--- config.mk ---
export PLATFORM = asap7
export DESIGN_NAME = timer_flat
export DESIGN_NICKNAME = d
export VERILOG_FILES = /design/src/rtl/timer_if.sv /design/src/rtl/timer.sv /design/src/flat_wrapper.sv
export SDC_FILE = /design/constraint.sdc
export NUM_CORES = 1
export LEC_CHECK = 0
export ABC_AREA = 1
export BUFFER_PORTS_ARGS = -buffer_cell BUFx3_ASAP7_75t_R
export CAP_MARGIN = 20
export CORE_UTILIZATION = 30
export CORNER = BC
export CTS_BUF_LIST = BUFx2_ASAP7_75t_R
export DETAILED_ROUTE_END_ITERATION = 8
export PLACE_DENSITY = 0.45
export SLEW_MARGIN = 25
export SYNTH_ARGS = -nofsm -noshare
export SYNTH_HDL_FRONTEND = slang
export SYNTH_SLANG_ARGS = --single-unit
--- constraint.sdc ---
# times in ps, capacitances in fF
create_clock -name clk -period 470 [get_ports clk]
set_clock_uncertainty 15 [all_clocks]
set_input_delay 23.5 -clock clk [delete_from_list [all_inputs] [get_ports clk]]
set_output_delay 23.5 -clock clk [all_outputs]
set_load 5 [all_outputs]
--- src/rtl/timer_if.sv ---
// timer_if: peripheral-bus signals between the CPU bus fabric and the timer.
// The bus side drives address/strobe/data; the timer returns read data and
// its interrupt request.
interface timer_if;
    logic [1:0]  addr;
    logic        we;
    logic [31:0] write_data;
    logic [31:0] read_data;
    logic        irq;

    modport master (
        output addr,
        output we,
        output write_data,
        input  read_data,
        input  irq
    );

    modport slave (
        input  addr,
        input  we,
        input  write_data,
        output read_data,
        output irq
    );
endinterface

--- src/rtl/timer.sv ---
// timer: memory-mapped countdown timer with CTRL/PRESET/COUNT registers and a
// registered interrupt request (irq = flag & IM).
// Optional feature macro: TIMER_AUTO_RELOAD_EN. When defined, CTRL.MODE=1
// reloads COUNT from PRESET after every terminal count; when undefined, MODE
// reads 0, ignores writes and every terminal count behaves as one-shot.
module timer (
    input  logic   clk,
    input  logic   reset,
    timer_if.slave bus
);
    typedef enum logic [1:0] {
        IDLE = 2'd0,
        LOAD = 2'd1,
        CNT  = 2'd2,
        INT  = 2'd3
    } state_t;

    state_t      state_q, state_d;
    logic        en_q, en_d;
    logic        im_q, im_d;
    logic [31:0] preset_q, preset_d;
    logic [31:0] count_q, count_d;
    logic        flag_q, flag_d;
    logic        irq_q, irq_d;
    logic        tc_set;
    logic        reload_en;
    logic [1:0]  mode_q;
    logic        ctrl_wr;
    logic        preset_wr;
    logic [31:0] rdata;
    logic        unused_wdata;

    assign ctrl_wr   = bus.we && (bus.addr == 2'd0);
    assign preset_wr = bus.we && (bus.addr == 2'd1);

`ifdef TIMER_AUTO_RELOAD_EN
    logic [1:0] mode_d;

    // MODE field: stored exactly as written, only MODE=1 selects reload
    always_comb begin
        mode_d = mode_q;
        if (ctrl_wr) begin
            mode_d = bus.write_data[2:1];
        end
    end

    // MODE register
    always_ff @(posedge clk) begin
        if (reset) begin
            mode_q <= 2'd0;
        end else begin
            mode_q <= mode_d;
        end
    end

    assign reload_en    = (mode_q == 2'd1);
    assign unused_wdata = ^bus.write_data[31:4];
`else
    // Without auto-reload the MODE field does not exist and reads as zero
    assign mode_q       = 2'd0;
    assign reload_en    = 1'b0;
    assign unused_wdata = ^{bus.write_data[31:4], bus.write_data[2:1]};
`endif

    // Next-state logic: countdown FSM first, then bus writes layered on top
    always_comb begin
        state_d  = state_q;
        en_d     = en_q;
        im_d     = im_q;
        preset_d = preset_q;
        count_d  = count_q;
        flag_d   = flag_q;
        tc_set   = 1'b0;

        case (state_q)
            IDLE: begin
                if (en_q) begin
                    state_d = LOAD;
                end
            end
            LOAD: begin
                count_d = preset_q;
                state_d = CNT;
            end
            CNT: begin
                if (!en_q) begin
                    state_d = IDLE;
                end else if (count_q == 32'd0) begin
                    state_d = INT;
                    flag_d  = 1'b1;
                    tc_set  = 1'b1;
                end else begin
                    count_d = count_q - 32'd1;
                end
            end
            INT: begin
                if (reload_en) begin
                    flag_d  = 1'b0;
                    state_d = LOAD;
                end else begin
                    en_d    = 1'b0;
                    state_d = IDLE;
                end
            end
            default: begin
                state_d = IDLE;
            end
        endcase

        // A CTRL write overrides the FSM's own EN update. A terminal count on
        // the same edge still raises the flag so the interrupt is not lost.
        if (ctrl_wr) begin
            en_d = bus.write_data[0];
            im_d = bus.write_data[3];
            if (!tc_set) begin
                flag_d = 1'b0;
            end
        end

        if (preset_wr) begin
            preset_d = bus.write_data;
        end

        irq_d = flag_d & im_d;
    end

    // State and register file update
    always_ff @(posedge clk) begin
        if (reset) begin
            state_q  <= IDLE;
            en_q     <= 1'b0;
            im_q     <= 1'b0;
            preset_q <= 32'd0;
            count_q  <= 32'd0;
            flag_q   <= 1'b0;
            irq_q    <= 1'b0;
        end else begin
            state_q  <= state_d;
            en_q     <= en_d;
            im_q     <= im_d;
            preset_q <= preset_d;
            count_q  <= count_d;
            flag_q   <= flag_d;
            irq_q    <= irq_d;
        end
    end

    // Combinational register read
    always_comb begin
        rdata = 32'd0;
        case (bus.addr)
            2'd0:    rdata = {28'd0, im_q, mode_q, en_q};
            2'd1:    rdata = preset_q;
            2'd2:    rdata = count_q;
            default: rdata = 32'd0;
        endcase
    end

    assign bus.read_data = rdata;
    assign bus.irq       = irq_q;
endmodule
--- src/flat_wrapper.sv ---
// flat-port wrapper written by rule: the top's interface ports become plain ports
module timer_flat 
  (clk, reset, bus_addr, bus_we, bus_write_data, bus_read_data, bus_irq);
  timer_if bus_i ();
  input  logic clk;
  input  logic reset;
  input wire logic [$bits(bus_i.addr)-1:0] bus_addr;
  input wire logic [$bits(bus_i.we)-1:0] bus_we;
  input wire logic [$bits(bus_i.write_data)-1:0] bus_write_data;
  output wire logic [$bits(bus_i.read_data)-1:0] bus_read_data;
  output wire logic [$bits(bus_i.irq)-1:0] bus_irq;
  assign bus_i.addr = bus_addr;
  assign bus_i.we = bus_we;
  assign bus_i.write_data = bus_write_data;
  assign bus_read_data = bus_i.read_data;
  assign bus_irq = bus_i.irq;
  timer u_core (.clk(clk), .reset(reset), .bus(bus_i));
endmodule
Yosys cells after proc, flatten, opt, wreduce, memory -nomap -nowiden --
Cells that the tools add are included.
Cells by class: $add $sub $neg 1, equal/unequal tests 9, mux-type cells 19, bitwise gates (word level) 1, reductions and logical operators 9
Operator list (count):
- one-hot mux 32 bit (3 select lines) | 1
- 2-to-1 mux 32 bit | 2
- one-hot mux 32 bit (2 select lines) | 1
- zero test 32 bit | 1
- subtractor 32 x 1 -> 32 bit (second input constant) | 1
- 2-to-1 mux 1 bit | 11
- one-hot mux 2 bit (4 select lines) | 1
- == test 2 bit (second input constant) | 3
- 2-to-1 mux 2 bit | 3
- == test 2 x 1 -> 1 bit (second input constant) | 2
- zero test 2 bit | 2
- inequality test 2 x 1 -> 1 bit (second input constant) | 2
- nonzero test 2 bit | 2
- inequality test 3 bit (second input constant) | 1
- AND reduction 3 bit | 1
- logical AND 1 bit | 2
- inequality test 2 bit (second input constant) | 1
- AND reduction 2 bit | 1
- bitwise AND 1 bit | 1
Word-level totals: register bits 70, input bits 37, output and inout bits 33

Longest topological paths before layout --
Gate-level depths: netlist of the first run.
word-level depth 7, depth in mapped cells 11, gate-level depth less buffers 10

Worst setup path after synthesis of the first run --
OpenSTA, ideal clock, no wires.
path kind flip-flop to flip-flop, start point register u_core.count_q[5], end point register u_core.count_q[3], arrival time 215.9 ps, required time 439.7 ps, slack 223.9 ps, cell stages (with the launch flop) 11, path through DFFHQNx1 NAND2x1 NOR2x2 NAND2x2 NOR2x2 AOI21x1 NOR2x1 BUFx6f BUFx12f AO21x1 NOR2x1
On the way: longest elaborated chain between the ends 3
Ends and longest elaborated chain:
- start, declared | RTL line timer.sv:22 | logic [31:0] count_q, count_d;
- start signal, assigned | RTL line timer.sv:142 | count_q <= count_d;
- zero test 32 bit | RTL line timer.sv:88 | end else if (count_q == 32'd0) begin
- inequality test 2 bit (no line)
- AND reduction 3 bit (no line)
Every way passes these cells. A chain may end at the register's enable or synchronous reset.

Final worst setup path of the first run --
start point register u_core.count_q[5], end point register u_core.count_q[12]
On the way: longest elaborated chain between the ends 4, elaborated cells between the ends (all ways) 7
Ends and longest elaborated chain:
- subtractor 32 x 1 -> 32 bit | RTL line timer.sv:93 | count_d = count_q - 32'd1;
- 2-to-1 mux 32 bit | RTL line timer.sv:88
- 2-to-1 mux 32 bit | RTL line timer.sv:86 | if (!en_q) begin
- one-hot mux 32 bit (2 select lines) | RTL line timer.sv:75 | case (state_q)
Parallel ways exist; a longest one is shown, timed or not. The select of a mux whose other input is x is not followed.

==> flow_summary.ini, run 1 <==
[clocking]
htreeDepth = 3
clk_latency_ps = 49
cts_tree = done
cts_setup_buffers = 0
hold_buffers = 105
path_clk_slew_ps = 30
root_buffer = BUFx2
cts_buffers = 9
cts.sink_count = 70
ctsResizeCount = 0
cts_buffer_depth = 2

[grt]
grt_busiest_layer = M2
grt_start_max_net_pins = 47
use_m2_pct = 16.4
track_usage_pct = 7.03
use_m4_pct = 1.67
grt_pass1_wl_um = 2670
grt_pass1_vias = 5417
grt_overflow_total = 0
groute.layer.m3.usage_pct = 13.9

[placement]
postPlaceCellArea_um2 = 76.2
portBuffers = 69
preCtsSetupSlack_ps = 149
placed_cells = 744
dpl.hpwl_um = 1160
gp_congestion = 0.545

[run_status]
status = finished, final reports clean

[timing]
final-hold-violation-count = 0
tns_ps = 0
finalMaxSlewViolations = 0
setup_viol = 0
setup_ws_ps = 144
period_minus_slack_ps = 326
rsz0062_at_grt = no
worst_slew_pin_slew_ps = 154
max_freq_mhz = 3070
timing.slew.headroom_pct = 51.7
fin_crit_sh_pct = 69.4

[drt]
first_iter_violations = 80
firstDrtPassIters = 4
routed_wl_um = 1660
drcViolationCount = 0
antenna_left = 0
post_drt_wl_per_cell_um = 1.92
viasPerCell = 6.35
via_count = 5490

[critical_path]
path_delay_family = simple AND/OR/NAND/NOR gates
cp_slowest_cell = DFFHQNx1
worst_ep_required_time_ps = 494
critical_path_depth = 10
cp_max_fo = 31
critical_path.max_stage_delay_ps = 54
cp_cell_sequence = NAND2x1, NOR2x2, NAND2x2, NOR2x2, AOI21x1, BUFx6f, NOR2x1, BUFx3, AO21x1, NOR2x1
start_kind = flop
critical_path_arrival_ps = 350
r2r_cells = 10
end_kind = flop
worstSetupPathType = flop to flop
crit_buf_inv = 2

[floorplan]
fp.dieH_um = 17.2
die_w_um = 17.2
coreArea_um2 = 225
ios = 70
die_area_um2 = 295
std_cell_rows = 55
start_util_pct = 30.8

[power]
swShare_pct = 37.8
internal_power_w = 0.000359
power_leakage_nw = 52.9
pwr-share-seq_pct = 43.5
combPwrFrac_pct = 35.3
power.share.clock_pct = 21.2
power_density_mw_per_mm2 = 6790
p_sw_w = 0.000218
ir_worst_vdd_v = 0.00153
power_w = 0.000577

[yosys]
synth_top_area_cell = DFFHQNx1
yosys_warnings = 1
netlist.area_leader.share_pct = 29.5
synthTopCellsByArea = DFFHQNx1, NOR2x1, NAND2x1, AOI21x1, AO22x1
synth_flop_cell = DFFHQNx1
ys_seq_area_share_pct = 29.5
syn_nets = 630
ys_seq_elements = 70
netlist_instances = 593
syn_area_per_cell_um2 = 0.117
async_flop_share_pct = 0
synth_area_um2 = 69.2
ys_types = 29

[final_layout]
layout_commonest_cell = BUFx2
fin_area_um2 = 85.0
final.fill_count = 1204
syn2layout_area_growth_pct = 22.9
finalNetCount = 787
antennaDiodeCount = 0
mostFrequentLayoutCells = BUFx2, NOR2x1, INVx1
drive_gt1_share_pct = 34.6
fin_cells = 865

[hold_path]
hold_path.class = input port to flop
worstHoldPathCells = 5

[flow_run]
max-cap-violations = 0
## sequential cells by signal, indices dropped and copies added (netlist names)
| register | flops |
|---|---|
| u_core.im_q | 1 |
| u_core.preset_q | 32 |
| u_core.count_q | 32 |
| u_core.bus.irq | 1 |
| u_core.en_q | 1 |
| u_core.state_q | 2 |
| u_core.flag_q | 1 |
## cells in the mapped netlist (2+ instances only)
cell type  number
AND2x2          7
AND3x1          2
AO21x1         46
AO22x1         32
AOI21x1        38
AOI22x1         2
BUFx2          29
BUFx3           3
BUFx6f          3
DFFHQNx1       70
INVx1          87
NAND2x1        81
NAND2x2         4
NAND3x1         4
NOR2x1         88
NOR2x2          4
NOR3x1          3
OA211x2        33
OA21x2          2
OAI21x1        27
OAI22x1        10
OR4x1           3
XOR2x2          9
## routing by layer
metal	wire length (um)	vias up	share of wire, %
M1	-	2261	-
M2	731	2983	44
M3	792	199	48
M4	88	47	5.3
M5	51	0	3.1
M6	0	0	0
M7	0	-	0
## through the flow
step	util, %	hold slack [ps]
after global placement	33.9	22.7
after CTS	37.9	1.95
after floorplan	-	14.5
final	37.9	5.21
after global routing	37.9	1.30
after detailed placement	33.9	23.5
## cells by family after synthesis
| family | after synthesis | synth area share [%] |
|---|---|---|
| flip-flops | 70 | 29.5 |
| buffers and inverters | 123 | 9.95 |
| AND/OR/NAND/NOR | 198 | 26.5 |
| XOR/XNOR | 10 | 2.32 |
| AO/OA/AOI/OAI | 192 | 31.7 |
## worst paths after layout
check | from | end | slack [ps]
max | u_core.count_q[5]$_SDFFE_PP0P_ | u_core.count_q[12]$_SDFFE_PP0P_ | 144
max reg2reg | u_core.count_q[5]$_SDFFE_PP0P_ | u_core.count_q[12]$_SDFFE_PP0P_ | 144
min | bus_we | u_core.flag_q$_SDFF_PP0_ | 5
min reg2reg | u_core.count_q[2]$_SDFFE_PP0P_ | u_core.count_q[2]$_SDFFE_PP0P_ | 31
## worst register-to-register path, stage by stage, from the launching register on
cell      delay [ps]
DFFHQNx1          54
NAND2x1           29
NOR2x2            18
NAND2x2           20
NOR2x2            19
AOI21x1           35
BUFx6f            26
NOR2x1            12
BUFx3             43
AO21x1            37
NOR2x1             8
## power by group through the flow
stage | clock network [W] | registers (W) | logic (W)
final | 0.000122 | 0.000251 | 0.000204
after global routing | 0.000133 | 0.000252 | 0.000214
after CTS | 0.000126 | 0.000251 | 0.000205
after detailed placement | 0 | 0.000260 | 0.000185
after global placement | 0 | 0.000260 | 0.000185
after floorplan | 0 | 0.000257 | 0.000159
## cell type report
class,count,area (um^2),share of cell area (%)
Multi-Input combinational cell,400,41.9,49.3
Sequential cell,70,20.4,24.0
Timing Repair Buffer,182,14.5,17.1
Inverter,87,3.81,4.48
Tap cell,110,3.21,3.77
Clock buffer,9,0.656,0.772
Clock inverter,7,0.496,0.583
(Power assumes the default switching activity.)
==> run 2, diff against run 1 <==
--- a/config.mk
+++ b/config.mk
@@ -5,14 +5,14 @@
 export SDC_FILE = /design/constraint.sdc
 export NUM_CORES = 1
 export LEC_CHECK = 0
-export ABC_AREA = 1
+export ABC_AREA = 0
 export BUFFER_PORTS_ARGS = -buffer_cell BUFx3_ASAP7_75t_R
 export CAP_MARGIN = 20
 export CORE_UTILIZATION = 30
 export CORNER = BC
 export CTS_BUF_LIST = BUFx2_ASAP7_75t_R
 export DETAILED_ROUTE_END_ITERATION = 8
-export PLACE_DENSITY = 0.45
+export PLACE_DENSITY = 0.47
 export SLEW_MARGIN = 25
 export SYNTH_ARGS = -nofsm -noshare
 export SYNTH_HDL_FRONTEND = slang
==> constraint.sdc (replaced) <==
# times in ps, capacitances in fF
create_clock -name clk -period 260 [get_ports clk]
set_clock_uncertainty 15 [all_clocks]
set_input_delay 13 -clock clk [delete_from_list [all_inputs] [get_ports clk]]
set_output_delay 13 -clock clk [all_outputs]
set_load 5 [all_outputs]
==> flow_summary.ini, run 2 <==
[power]
power_leakage_nw = 58.9
ir_worst_vdd_v = 0.00234
power_density_mw_per_mm2 = 10500

[timing]
tns_ps = 0
max_freq_mhz = 4110
fin_crit_sh_pct = 93.7
final-hold-violation-count = 0
setup_viol = 0
worst_slew_pin_slew_ps = 115
finalMaxSlewViolations = 0
timing.slew.headroom_pct = 64.1
period_minus_slack_ps = 244
fin_hold_ws_ps = 4.08
setup_ws_ps = 16.5
rsz0062_at_grt = no

[critical_path]
critical_path_arrival_ps = 277
cp_max_fo = 26
path_common_cell = AND5x2
crit_buf_inv = 0
r2r_cells = 5
cp_slowest_cell = DFFHQNx1
cp_cell_sequence = AND5x2, AND5x2, AO21x2, NAND2x2, AO32x1
worstSetupPathType = flop to flop
end_kind = flop
critical_path.max_stage_delay_ps = 52
critical_path_depth = 5
path_delay_family = simple AND/OR/NAND/NOR gates
worst_ep_required_time_ps = 293
start_kind = flop

[hold_path]
worstHoldPathCells = 6
hold_path.class = input port to flop

[drt]
antenna_left = 0
post_drt_wl_per_cell_um = 2.18
first_iter_violations = 106
firstDrtPassIters = 3
via_count = 5771
drcViolationCount = 0
routed_wl_um = 1800
viasPerCell = 7.02

[final_layout]
final.fill_count = 1050
reg_top3 = u_core.count_q (32), u_core.preset_q (32), u_core.state_q (2)
antennaDiodeCount = 0
syn2layout_area_growth_pct = 32.3
multi_input_area_um2 = 37.6
seqCellArea_um2 = 20.4
mostFrequentLayoutCells = BUFx2, BUFx3, DFFHQNx1
fin_cells = 822
fin_util_pct = 40.7
drive_gt1_share_pct = 49.7
finalNetCount = 748
layout_commonest_cell = BUFx2

[yosys]
synth_area_um2 = 64.0
synthTopCellsByArea = DFFHQNx1, OAI22x1, OA211x2, NAND2x1, BUFx2
ys_seq_elements = 70
synthXorXnorAreaFrac_pct = 1.25
netlist_instances = 493
synth_flop_cell = DFFHQNx1
synth_top_area_cell = DFFHQNx1
syn_nets = 530
synthAdderAreaFrac_pct = 0
async_flop_share_pct = 0
ys_seq_area_share_pct = 31.9
synthTopCellsByCount = DFFHQNx1, OAI22x1, NAND2x1, OA211x2, BUFx2
synth_comb_area_leader = compound AO/OA/AOI/OAI gates
yosys.area_share.simple_pct = 25.2
synth_compound_area_share_pct = 32.3
syn_area_per_cell_um2 = 0.130
netlist.area_leader.share_pct = 31.9
yosysMostFrequentCell = DFFHQNx1
ys_types = 35
yosys_warnings = 1

[floorplan]
die_area_um2 = 276
coreArea_um2 = 208
die_w_um = 16.6
fp.dieH_um = 16.6
std_cell_rows = 53
start_util_pct = 30.8
ios = 70

[grt]
grt_pass1_vias = 5572
grt_pass1_wl_um = 2770
grt_overflow_total = 0
grt_start_max_net_pins = 35
track_usage_pct = 7.80

[flow_run]
max-cap-violations = 0

[placement]
preCtsSetupSlack_ps = 16.6
dpl.hpwl_um = 1250
gp_congestion = 0.549
portBuffers = 69
placed_cells = 669

[clocking]
path_clk_slew_ps = 32
cts_buffer_depth = 2
cts_tree = done
clk_latency_ps = 50
cts_buffers = 9
htreeDepth = 3
cts.sink_count = 70
cts_setup_buffers = 0
root_buffer = BUFx2

[run_status]
status = finished, final reports clean
run 2: changes by cell type after synthesis, moves of 22 or more:
cell / change
NOR2x1: -58
INVx1: -52
NAND2x1: -42
OAI22x1: +34
AO22x1: -28
OAI21x1: -27
AOI21x1: -26
AND3x1: +22
AO32x1: +22
run 2: area by class of cell:
type                    count  area share [%]
clock buffers               9           0.775
clock inverters             7           0.707
inverters                  35            1.81
multi-input cells         337            44.4
flip-flops and latches     70            24.1
well taps                 106            3.65
repair buffers            258            24.5
run 2: cells by family after synthesis:
family,after synthesis
AO/OA/AOI/OAI,167
AND/OR/NAND/NOR,165
buffers and inverters,86
flip-flops,70
XOR/XNOR,5
run 2: metal layers:
layer / global-route usage (%) / up-vias / wire length (um)
M5: 2.46 / 0 / 60
M1: - / 2274 / -
M4: 1.69 / 58 / 101
M3: 15.9 / 249 / 874
M2: 17.8 / 3190 / 760
M6: 0 / 0 / 0
M7: 0 / - / 0
run 2: what timing repair did:
item,in CTS,in global routing
setup endpoints to repair,0,0
resized for setup,0,0
hold buffers,136,1
endpoints found under the hold margin,49,1
run 2: worst paths after layout:
check / to / slack, ps / startpoint
min reg2reg: u_core.state_q[0]$_SDFFE_PP0P_ / 30 / u_core.en_q$_SDFFE_PP0P_
max: u_core.count_q[2]$_SDFFE_PP0P_ / 16 / u_core.count_q[16]$_SDFFE_PP0P_
max reg2reg: u_core.count_q[2]$_SDFFE_PP0P_ / 16 / u_core.count_q[16]$_SDFFE_PP0P_
min: u_core.count_q[28]$_SDFFE_PP0P_ / 4 / reset
run 2: worst register-to-register path, stage delays in order (launching register included):
cell	delay, ps
DFFHQNx1	52
AND5x2	36
AND5x2	35
AO21x2	32
NAND2x2	34
AO32x1	38
run 2: through the flow:
step                instance area (um^2)  total power (W)
CTS                                 84.5         0.000891
detailed placement                  73.4         0.000621
floorplan                           64.0         0.000583
global placement                    73.4         0.000621
finish                              84.6         0.000887
global route                        84.6         0.000911
run 2: power by group:
group / total [W] / internal [W] / switching [W]
clock: 0.000237 / 0.0000646 / 0.000173
sequential: 0.000435 / 0.000419 / 0.0000150
combinational: 0.000215 / 0.000116 / 0.0000991
==> run 3, diff against run 2 <==
==> constraint.sdc (replaced) <==
# times in ps, capacitances in fF
create_clock -name clk -period 260 [get_ports clk]
set_clock_uncertainty 15 [all_clocks]
set_input_delay 52 -clock clk [delete_from_list [all_inputs] [get_ports clk]]
set_output_delay 52 -clock clk [all_outputs]
set_load 5 [all_outputs]
==> flow_summary.ini, run 3 (synthesis gave the netlist of run 2 again) <==
[run_status]
status = finished, final reports clean

[flow_run]
max-cap-violations = 0

[critical_path]
cp_cell_sequence = AND5x2, AND5x2, AO21x2, BUFx3, AO221x1, OA211x2
cp_slowest_cell = DFFHQNx1
path_common_cell = AND5x2
worst_ep_required_time_ps = 286
worstSetupPathType = flop to flop
cp_max_fo = 10
critical_path_arrival_ps = 268
end_kind = flop
path_delay_family = simple AND/OR/NAND/NOR gates
crit_buf_inv = 1
start_kind = flop
critical_path.max_stage_delay_ps = 48

[timing]
period_minus_slack_ps = 242
timing.slew.headroom_pct = 68.0
fin_hold_ws_ps = 4.13
rsz0062_at_grt = no
final-hold-violation-count = 0
finalMaxSlewViolations = 0
worst_slew_pin_slew_ps = 103
tns_ps = 0
setup_viol = 0
fin_crit_sh_pct = 93.2
max_freq_mhz = 4130

[clocking]
clk_latency_ps = 50
cts_tree = done
cts.sink_count = 70
cts_setup_buffers = 0
path_clk_slew_ps = 30
root_buffer = BUFx2
cts_buffer_depth = 2
htreeDepth = 3
cts_buffers = 9

[grt]
grt_overflow_total = 0
grt_busiest_layer = M2
use_m4_pct = 1.72
use_m2_pct = 17.7
grt_pass1_vias = 4820
grt_start_max_net_pins = 34
grt_pass1_wl_um = 2640
track_usage_pct = 7.57
groute.layer.m3.usage_pct = 14.8

[final_layout]
reg_top3 = u_core.count_q (32), u_core.preset_q (32), u_core.state_q (2)
drive_gt1_share_pct = 40.1
seqCellArea_um2 = 20.4
multi_input_area_um2 = 37.6
fin_util_pct = 36.8
final.fill_count = 1026
syn2layout_area_growth_pct = 19.7
finalNetCount = 633
mostFrequentLayoutCells = BUFx3, DFFHQNx1, OAI22x1
layout_commonest_cell = BUFx3
antennaDiodeCount = 0

[drt]
firstDrtPassIters = 4
post_drt_wl_per_cell_um = 2.46
drcViolationCount = 0
first_iter_violations = 114
m2Wirelength_um = 736
via_count = 5306
viasPerCell = 7.50
wl_m4_um = 110
wl_m3_um = 829
antenna_left = 0
routed_wl_um = 1740

[hold_path]
hold_path.class = input port to flop

[placement]
dpl.hpwl_um = 1260
portBuffers = 69
gp_congestion = 0.558

[floorplan]
coreArea_um2 = 208
std_cell_rows = 53
die_area_um2 = 276
start_util_pct = 30.8
ios = 70
die_w_um = 16.6
fp.dieH_um = 16.6

[power]
power_leakage_nw = 54.0
power_density_mw_per_mm2 = 11200
ir_worst_vdd_v = 0.00267
==> run 3: cell count changes in the layout (fill, tap and decap cells not counted) <==
cell    delta
BUFx2    -117
BUFx3      -3
BUFx6f     +5
INVx3      +1
INVx4      -2
INVx6      +1
==> run 3: layer usage <==
layer,up-vias,share of wire [%]
M1,2044,-
M2,2935,42
M3,260,48
M4,63,6.3
M5,2,3.5
M6,2,0
M7,-,0.058
==> run 3: through the flow <==
step	power, W	worst slack (ps)	instances	area [um^2]
5_1_grt	0.000878	12.0	707	76.6
3_5_place_dp	0.000624	18.7	671	73.8
4_1_cts	0.000852	20.2	687	75.1
3_3_place_gp	0.000624	20.1	671	73.8
2_1_floorplan	0.000583	26.7	493	64.0
6_report	0.000855	17.7	707	76.6
==> run 3: final cells by class <==
type | instances | area share, %
inverter | 35 | 2.00
clock inverter | 7 | 0.800
timing repair buffer | 143 | 16.6
clock buffer | 9 | 0.857
tap | 106 | 4.04
sequential | 70 | 26.7
multi-input combinational | 337 | 49.1
==> run 3: what timing repair did <==
item / CTS / global route
endpoints found under the hold margin: 0 / 20
resized for setup: 0 / 0
hold buffers: 0 / 20
==> run 3: path summary, 6_finish.rpt <==
kind	from	end	slack [ps]	depth (start not counted)
max	u_core.count_q[18]$_SDFFE_PP0P_	u_core.count_q[10]$_SDFFE_PP0P_	18	6
min	bus_write_data[4]	u_core.preset_q[4]$_SDFFE_PP0P_	4	2
max reg2reg	u_core.count_q[18]$_SDFFE_PP0P_	u_core.count_q[10]$_SDFFE_PP0P_	18	6
min reg2reg	u_core.flag_q$_SDFF_PP0_	u_core.flag_q$_SDFF_PP0_	32	2
==> run 3: power by group <==
group | switching [W] | internal (W) | leakage (nW)
registers | 0.0000153 | 0.000419 | 11.5
logic | 0.0000905 | 0.0000891 | 41.6
clock network | 0.000175 | 0.0000655 | 0.848
